File: src/rtl/textreme_targets_pkg.sv
// Shared types for the extreme-value target tracker: scan FSM states and
// the max/min tracking mode encoding.
package textreme_targets_pkg;

    typedef enum logic [1:0] {
        ST_IDLE   = 2'd0,
        ST_SCAN   = 2'd1,
        ST_COMMIT = 2'd2
    } state_t;

    localparam logic MODE_MAX = 1'b0;
    localparam logic MODE_MIN = 1'b1;

endpackage

File: src/rtl/textreme_targets_extreme_cmp.sv
// Unsigned W-bit comparator deciding whether a new sample replaces the
// running extreme; ties never replace.
module extreme_cmp
    import textreme_targets_pkg::*;
#(
    parameter int W = 10
) (
    input  logic         mode,
    input  logic [W-1:0] sample,
    input  logic [W-1:0] current,
    output logic         take
);

    // Strictly-better test in the selected direction
    always_comb begin
        take = 1'b0;
        if (mode == MODE_MIN) begin
            take = (sample < current);
        end else begin
            take = (sample > current);
        end
    end

endmodule

File: src/rtl/textreme_targets.sv
// Per-target extreme tracker: a scan folds samples into a running max/min
// and commits the result into a small register-file of targets.
module textreme_targets
    import textreme_targets_pkg::*;
#(
    parameter int W     = 10,
    parameter int N_TGT = 15,
    parameter int IDX_W = 4,
    parameter int CNT_W = 12
) (
    input  logic             clk,
    input  logic             reset,
    input  logic [IDX_W-1:0] number,
    input  logic             start_en,
    input  logic             en,
    input  logic             end_en,
    input  logic             clr,
    input  logic             mode,
    input  logic [W-1:0]     t,
    output logic [W-1:0]     ttemp,
    output logic [W-1:0]     tcmp,
    output logic             busy,
    output logic             done,
    output logic [CNT_W-1:0] cnt,
    output logic             err
);

    state_t           state_r;
    logic [IDX_W-1:0] num_r;
    logic             mode_r;
    logic [W-1:0]     tcmp_r;
    logic [CNT_W-1:0] cnt_r;
    logic             busy_r;
    logic             done_r;
    logic             err_r;
    logic [W-1:0]     ttemp_r;
    logic [W-1:0]     stored_r [1:N_TGT];
    logic [N_TGT:1]   valid_r;

    logic             num_ok_s;
    logic [W-1:0]     rd_val_s;
    logic             rd_valid_s;
    logic [W-1:0]     seed_s;
    logic             take_s;

    assign num_ok_s = (number != {IDX_W{1'b0}}) && (number <= IDX_W'(N_TGT));

    // Decode the addressed target; out-of-range indices never match
    always_comb begin
        rd_val_s   = {W{1'b0}};
        rd_valid_s = 1'b0;
        for (int i = 1; i <= N_TGT; i++) begin
            rd_val_s   = (number == IDX_W'(i)) ? stored_r[i] : rd_val_s;
            rd_valid_s = (number == IDX_W'(i)) ? valid_r[i]  : rd_valid_s;
        end
    end

    // Scan seed: prior result if present, otherwise the identity of the mode
    always_comb begin
        seed_s = {W{1'b0}};
        if (rd_valid_s) begin
            seed_s = rd_val_s;
        end else if (mode == MODE_MIN) begin
            seed_s = {W{1'b1}};
        end else begin
            seed_s = {W{1'b0}};
        end
    end

    extreme_cmp #(.W(W)) u_cmp (
        .mode    (mode_r),
        .sample  (t),
        .current (tcmp_r),
        .take    (take_s)
    );

    // Scan control FSM with registered status outputs
    always_ff @(posedge clk or negedge reset) begin
        if (!reset) begin
            state_r <= ST_IDLE;
            num_r   <= {IDX_W{1'b0}};
            mode_r  <= MODE_MAX;
            tcmp_r  <= {W{1'b0}};
            cnt_r   <= {CNT_W{1'b0}};
            busy_r  <= 1'b0;
            done_r  <= 1'b0;
            err_r   <= 1'b0;
        end else begin
            done_r <= 1'b0;
            err_r  <= 1'b0;
            case (state_r)
                ST_IDLE: begin
                    if (start_en && num_ok_s) begin
                        state_r <= ST_SCAN;
                        num_r   <= number;
                        mode_r  <= mode;
                        tcmp_r  <= seed_s;
                        cnt_r   <= {CNT_W{1'b0}};
                        busy_r  <= 1'b1;
                    end else if (start_en || end_en) begin
                        err_r <= 1'b1;
                    end else begin
                        state_r <= ST_IDLE;
                    end
                end
                ST_SCAN: begin
                    err_r <= start_en;
                    if (en) begin
                        tcmp_r <= take_s ? t : tcmp_r;
                        cnt_r  <= (cnt_r == {CNT_W{1'b1}}) ? cnt_r : cnt_r + CNT_W'(1);
                    end else begin
                        tcmp_r <= tcmp_r;
                    end
                    if (end_en) begin
                        state_r <= ST_COMMIT;
                        done_r  <= 1'b1;
                    end else begin
                        state_r <= ST_SCAN;
                    end
                end
                ST_COMMIT: begin
                    err_r   <= start_en;
                    state_r <= ST_IDLE;
                    busy_r  <= 1'b0;
                end
                default: begin
                    state_r <= ST_IDLE;
                    busy_r  <= 1'b0;
                end
            endcase
        end
    end

    // Target storage: commit has priority over a clear of the same entry
    always_ff @(posedge clk or negedge reset) begin
        if (!reset) begin
            for (int i = 1; i <= N_TGT; i++) begin
                stored_r[i] <= {W{1'b0}};
            end
            valid_r <= {N_TGT{1'b0}};
            ttemp_r <= {W{1'b0}};
        end else begin
            ttemp_r <= rd_valid_s ? rd_val_s : {W{1'b0}};
            for (int i = 1; i <= N_TGT; i++) begin
                if ((state_r == ST_COMMIT) && (num_r == IDX_W'(i))) begin
                    stored_r[i] <= tcmp_r;
                    valid_r[i]  <= 1'b1;
                end else if (clr && (number == IDX_W'(i))) begin
                    stored_r[i] <= {W{1'b0}};
                    valid_r[i]  <= 1'b0;
                end else begin
                    stored_r[i] <= stored_r[i];
                end
            end
        end
    end

    assign ttemp = ttemp_r;
    assign tcmp  = tcmp_r;
    assign cnt   = cnt_r;
    assign busy  = busy_r;
    assign done  = done_r;
    assign err   = err_r;

endmodule

File: config.mk
export PLATFORM = asap7
export DESIGN_NAME = textreme_targets
export DESIGN_NICKNAME = d
export VERILOG_FILES = /design/src/rtl/textreme_targets_pkg.sv /design/src/rtl/textreme_targets_extreme_cmp.sv /design/src/rtl/textreme_targets.sv
export SDC_FILE = /design/constraint.sdc
export NUM_CORES = 1
export LEC_CHECK = 0
export ABC_AREA = 1
export BUFFER_PORTS_ARGS = -buffer_cell BUFx2_ASAP7_75t_R
export CAP_MARGIN = 10
export CORE_ASPECT_RATIO = 0.7
export CORE_UTILIZATION = 30
export CORNER = TC
export CTS_CLUSTER_DIAMETER = 40
export DETAILED_ROUTE_END_ITERATION = 7
export SYNTH_ARGS = -nofsm -noshare
export SYNTH_HDL_FRONTEND = slang
export SYNTH_SLANG_ARGS = --single-unit
File: constraint.sdc
# times in ps, capacitances in fF
create_clock -name clk -period 790 [get_ports clk]
set_input_delay 158 -clock clk [delete_from_list [all_inputs] [get_ports clk]]
set_output_delay 158 -clock clk [all_outputs]
set_load 5 [all_outputs]
==> results of run 1 <==
## kinds of logic (layout without fill, tap and decap cells)
family / count (synthesis) / after routing / share of synthesized area [%]
compound gates: 352 / 352 / 23.31
xor+xnor: 4 / 4 / 0.3785
fa+ha+maj: 1 / 1 / 0.07743
buf+inv: 339 / 345 / 10.57
flops: 207 / 207 / 46.30
other cells: 1 / 207 / 0.02581
simple gates: 320 / 320 / 19.34
## worst paths after layout
check | start | end | slack, ps
min reg2reg | stored_r[73] | stored_r[73] | 67
max | number[1] | tcmp[7] | 278
min | stored_r[73] | stored_r[73] | 67
max in group asynchronous | reset | stored_r[2] | 502
max reg2reg | state_r[0] | stored_r[64] | 324
min in group asynchronous | reset | stored_r[77] | 80
## area by class of cell
| type | instances | area [µm²] | share of cell area [%] |
|---|---|---|---|
| Timing Repair Buffer | 69 | 5.715 | 3.034 |
| Multi-Input combinational cell | 677 | 73.05 | 38.77 |
| Clock inverter | 1 | 0.2187 | 0.1161 |
| Tap cell | 183 | 5.336 | 2.833 |
| Inverter | 254 | 11.24 | 5.967 |
| Tie cell | 207 | 9.054 | 4.806 |
| Clock buffer | 21 | 5.307 | 2.817 |
| Sequential cell | 207 | 78.47 | 41.65 |
## cells in the mapped netlist, drive strengths merged (13+ instances only)
cell	number
NAND2	105
AND2	51
NOR2	80
AND3	18
AO21	56
INV	254
NAND3	46
OAI21	53
OR3	13
AO32	151
BUF	85
OA21	27
AOI21	50
DFFASRHQN	207
## registers in the layout (all words and copies together), names as in the netlist
signal and flops:
mode_r 1, err 1, busy 1, done 1
ttemp 10, cnt 12, num_r 4, state_r 2
valid_r 15, stored_r 150, tcmp 10
## metrics by stage
step / setup WS [ps] / cells
after global routing: 263.5 / 1619
after CTS: 287.8 / 1618
final: 277.8 / 1619
after detailed placement: 197.4 / 1596
after floorplan: 353.6 / 1430
after global placement: 202.1 / 1596
## worst max-delay path, delay by kind of cell
family	cells	cell delay [ps]
buffers and inverters	3	77
and+or+nand+nor	6	246
AOI/OAI and AO/OA	2	77
## where the power goes
part / internal [W] / leakage [nW] / switching, W
registers: 0.000354 / 30.4 / 0.0000497
clock network: 0.000142 / 8.48 / 0.000113
logic: 0.000127 / 86.8 / 0.000275
## routing by layer
metal,part of all wire [%],GRT usage [%],routed length [µm]
M5,1.6,0.7810,65
M6,0,0,0
M3,44,13.05,1786
M4,12,1.505,471
M2,42,19.92,1707
M7,0,0,0
==> impl_metrics.tcl, run 1 <==
set metrics [dict create \
    status "completed" \
    hpwl_mm 2.738 \
    grt_pass1_wl_mm 6.136 \
    placedInstanceArea_um2 182.4 \
    n_antenna_cell 0 \
    drt_iter0_drc 280 \
    dieArea_um2 665.5 \
    drcViolationCount 0 \
    whs_ps 66.96 \
    first_pass_iters 4 \
    tritoncts "done" \
    synthToLayoutAreaGrowth_pct 11.16 \
    rows 73 \
    syn_inst 1224 \
    coreArea_um2 558.8 \
    initial_core_util_pct 30.33 \
    synth.top_cell.area_share_pct 46.30 \
    crit_path_end_kind "flip-flop" \
    startpoint_type "input pin" \
    design_area_um2 188.4 \
    hold_viol 0 \
    ys_seq_area_share_pct 46.30 \
    path_class "in -> reg" \
    cts.sinks 207 \
    fin_tns_setup_ps 0 \
    drive_above_1_share_pct 14.21 \
    hold_path_depth 2 \
    groute.usage.overall_pct 7.183 \
    worst_r2r_path_depth 7 \
    postSynth.asyncResetShare_pct 100.0 \
    worstPathMaxFanout 23 \
    nFillCells 2570 \
    io_pins 56 \
    slowest_stage "NOR2x1" \
    clock-root-buffer "BUFx8" \
    max_slew_margin_pct 8.657 \
    fin_util_pct 33.71 \
    hold_class "reg -> reg" \
    via_per_inst 7.497 \
    grt_pass1_vias 10389 \
    power_density_nw_per_um2 5634 \
    grt_overflow 0 \
    cts_buffer_depth 3 \
    synth_seq_cells 207 \
    clk_latency_ps 83 \
    crit_path_cell_trace "BUFx2, NOR2x2, INVx1, NOR2x1, AND2x2, OR4x1, INVx1, NAND2x1, OAI21x1, NOR2x1, OAI21x1" \
    finalWirelength_mm 4.030 \
    synth_cell_types 35 \
    finalMaxSlewViolations 0 \
    drv_cap 0 \
    clkTransAtPathRegs_ps 16 \
    die_y_um 21.89 \
    synthFlopType "DFFASRHQNx1" \
    syn_avg_cell_area_um2 0.1385 \
    leakage_nw 125.7 \
    finalCritPeriodShare_pct 64.84 \
    cp.arrival_ps 571 \
    cts_setup_buffers 0 \
    fin_nets 1451 \
    finClkSkew_ps 7.844 \
    die_w_um 30.41 \
    ant_nets 0 \
    finalSetupViolations 0 \
    required_ps 849 \
    worst_slew_pin_slew_ps 292.3 \
    fin_crit_ps 512.2 \
    final_common_cell "INVx1" \
    final_cell_mix "INVx1 (246), DFFASRHQNx1 (207), TIEHIx1 (207)" \
    cts_resized 0 \
    ys_top_cells_by_area "DFFASRHQNx1 (46%), AO32x1 (10%), INVx1 (6.3%), NAND2x1 (4.9%), NAND3x1 (4.4%)" \
    grt_setup_unrepaired "false" \
    grt_max_degree 109 \
    cts_hold_buf 0 \
    num_vias 12138 \
    cts_max_level 1 \
    mappedNetlistArea_um2 169.5 \
    irDropWorstVdd_uv 2089 \
    synth_warnings 1 \
    cts_buffers 14 \
    gp_congestion 0.5657 \
    fmax_mhz 1952 \
    critical-path-max-stage-delay_ps 70 \
    wl_per_cell_um 2.489 \
    numPortBuffers 55 \
    netlist.top_cell.by_area "DFFASRHQNx1" \
    p_total_w 0.001061 \
]
No activity file was read; power rests on OpenSTA's default activity.
==> run 2, diff against run 1 <==
- clock period: 790 -> 450 ps (I/O delays scaled with it)
==> run 2 against run 1 <==
Routed wire length is 3.5% higher. Critical path type is now reg -> reg. Clock-buffer cell count down 2. Clock skew increased by 1.1 ps.
==> impl_metrics.tcl, run 2 (synthesis gave the netlist of run 1 again) <==
set metrics [dict create \
    status "completed" \
    path_buf_inv 1 \
    rrSetupSlack_ps 53 \
    irDropWorstVdd_uv 2814 \
    drt_iter0_drc 377 \
    cts_buffers 13 \
    fin_nets 1474 \
    setup.worst_path.end "cnt[2]" \
    dieArea_um2 665.5 \
    gp_congestion 0.5508 \
    r2r-end "cnt[2]" \
    placedInstanceArea_um2 185.0 \
    numPortBuffers 55 \
    crit_path_cell_trace "NOR2x1, AND2x4, NAND2x2, NOR2x1, AND3x2, AND2x2, NAND2x1, NOR2x2, AO21x1, BUFx6f, NAND2x2, OAI21x1" \
    max_slew_margin_pct 27.62 \
    hold_viol 0 \
    wl_m4_um 579 \
    cts.sinks 207 \
    cp.arrival_ps 462 \
    clk_latency_ps 84 \
    hpwl_mm 2.991 \
    power_density_nw_per_um2 9621 \
    required_ps 515 \
    drive_above_1_share_pct 15.56 \
    final_common_cell "INVx1" \
    startpoint_type "flip-flop" \
    finalWirelength_mm 4.172 \
    crit_path_end_kind "flip-flop" \
    m3_length_mm 1.748 \
    hold_class "in -> async" \
    grt_max_degree 95 \
    nFillCells 2666 \
    via_per_inst 7.582 \
    fmax_mhz 2516 \
    critical-path-max-stage-delay_ps 76 \
    wl_m2_mm 1.792 \
    grt_pass1_vias 10852 \
    reg2reg_from "cnt[0]" \
    grt_setup_unrepaired "false" \
    largest_reg_flops 150 \
    io_pins 56 \
    num_vias 12450 \
    startpoint "cnt[0]" \
    final_cell_mix "INVx1 (246), DFFASRHQNx1 (207), TIEHIx1 (207)" \
    slowest_stage "DFFASRHQNx1" \
    clkTransAtPathRegs_ps 16 \
    cts_buffer_depth 3 \
    top_register "stored_r" \
    first_pass_iters 4 \
    finalSetupViolations 0 \
    cts_resized 0 \
    cts_setup_buffers 0 \
    clock-root-buffer "BUFx8" \
    worstPathMaxFanout 18 \
    critical_path.top_delay_family "simple AND/OR/NAND/NOR gates" \
    cts_hold_buf 0 \
    n_antenna_cell 0 \
    initial_core_util_pct 30.33 \
    drv_cap 0 \
    grt_overflow 0 \
    die_w_um 30.41 \
    ant_nets 0 \
    path_class "reg -> reg" \
    finalMaxSlewViolations 0 \
    worst_slew_pin_slew_ps 231.6 \
    finalCritPeriodShare_pct 88.31 \
    groute.usage.overall_pct 7.497 \
    leakage_nw 127.6 \
    grt_pass1_wl_mm 6.363 \
    coreArea_um2 558.8 \
    worst_r2r_path_depth 12 \
    drcViolationCount 0 \
    cts_max_level 1 \
    path_depth 12 \
    finClkSkew_ps 8.989 \
    wl_per_cell_um 2.541 \
    die_y_um 21.89 \
    fin_crit_ps 397.4 \
    rows 73 \
    design_area_um2 189.5 \
    tritoncts "done" \
    fin_tns_setup_ps 0 \
    synthToLayoutAreaGrowth_pct 11.81 \
]
## run 2: cell types whose count changed in the layout (fill, tap and decap cells not counted)
cell / before / now
BUFx10: 3 / 2
BUFx24: 1 / 0
INVx8: 0 / 1
BUFx2: 56 / 59
BUFx16f: 12 / 10
BUFx8: 4 / 3
BUFx6f: 2 / 6
BUFx3: 12 / 32
INVx13: 1 / 0
INVx4: 0 / 1
## run 2: layout make-up
cell class	count	area (µm²)	area share, %
Tap cell	183	5.336	2.816
Clock inverter	2	0.2333	0.1231
Tie cell	207	9.054	4.778
Inverter	254	11.24	5.932
Clock buffer	19	4.301	2.270
Multi-Input combinational cell	677	73.05	38.55
Sequential cell	207	78.47	41.41
Timing Repair Buffer	93	7.815	4.124
## run 2: worst min path at each step
stage / endpoint / slack, ps / depth (start not counted)
finish: stored_r[145] / 18 / 1
CTS: state_r[1] / 25 / 2
detailed placement: stored_r[49] / 67 / 2
global placement: stored_r[46] / 67 / 2
global route: state_r[1] / 21 / 2
floorplan: stored_r[40] / 66 / 2
## run 2: metal layers
layer  vias up  track usage, %  part of all wire, %
M1        4340               -                    -
M2        7127           21.50                   43
M3         921           12.80                   42
M4          60           2.022                   14
M5           2          0.6297                  1.2
M6           0               0                    0
M7           -               0                    0
## run 2: worst reg2reg max path, stage delays in order, from the launching register on
cell         delay (ps)
DFFASRHQNx1          76
NOR2x1               29
AND2x4               28
NAND2x2              10
NOR2x1               21
AND3x2               39
AND2x2               26
NAND2x1              17
NOR2x2               20
AO21x1               38
BUFx6f               42
NAND2x2              24
OAI21x1               9
## run 2: where the power goes
part	leakage, nW	total (W)	switching, W	internal, W
Clock	6.79	0.000390	0.000191	0.000199
Combinational	90.5	0.000724	0.000490	0.000235
Sequential	30.4	0.000709	0.0000872	0.000622
Total	128	0.00182	0.000768	0.00106
## run 2: metrics by stage
stage	setup slack [ps]	utilization [%]	power [W]	hold WS, ps	std cells
final	52.59	33.91	0.001823	18.12	1642
after global routing	39.68	33.91	0.001893	20.87	1642
after CTS	58.03	33.91	0.001828	24.64	1642
after detailed placement	26.41	33.10	0.001443	67.04	1621
after global placement	26.42	33.10	0.001436	66.99	1621
after floorplan	81.59	-	0.001294	65.67	1430
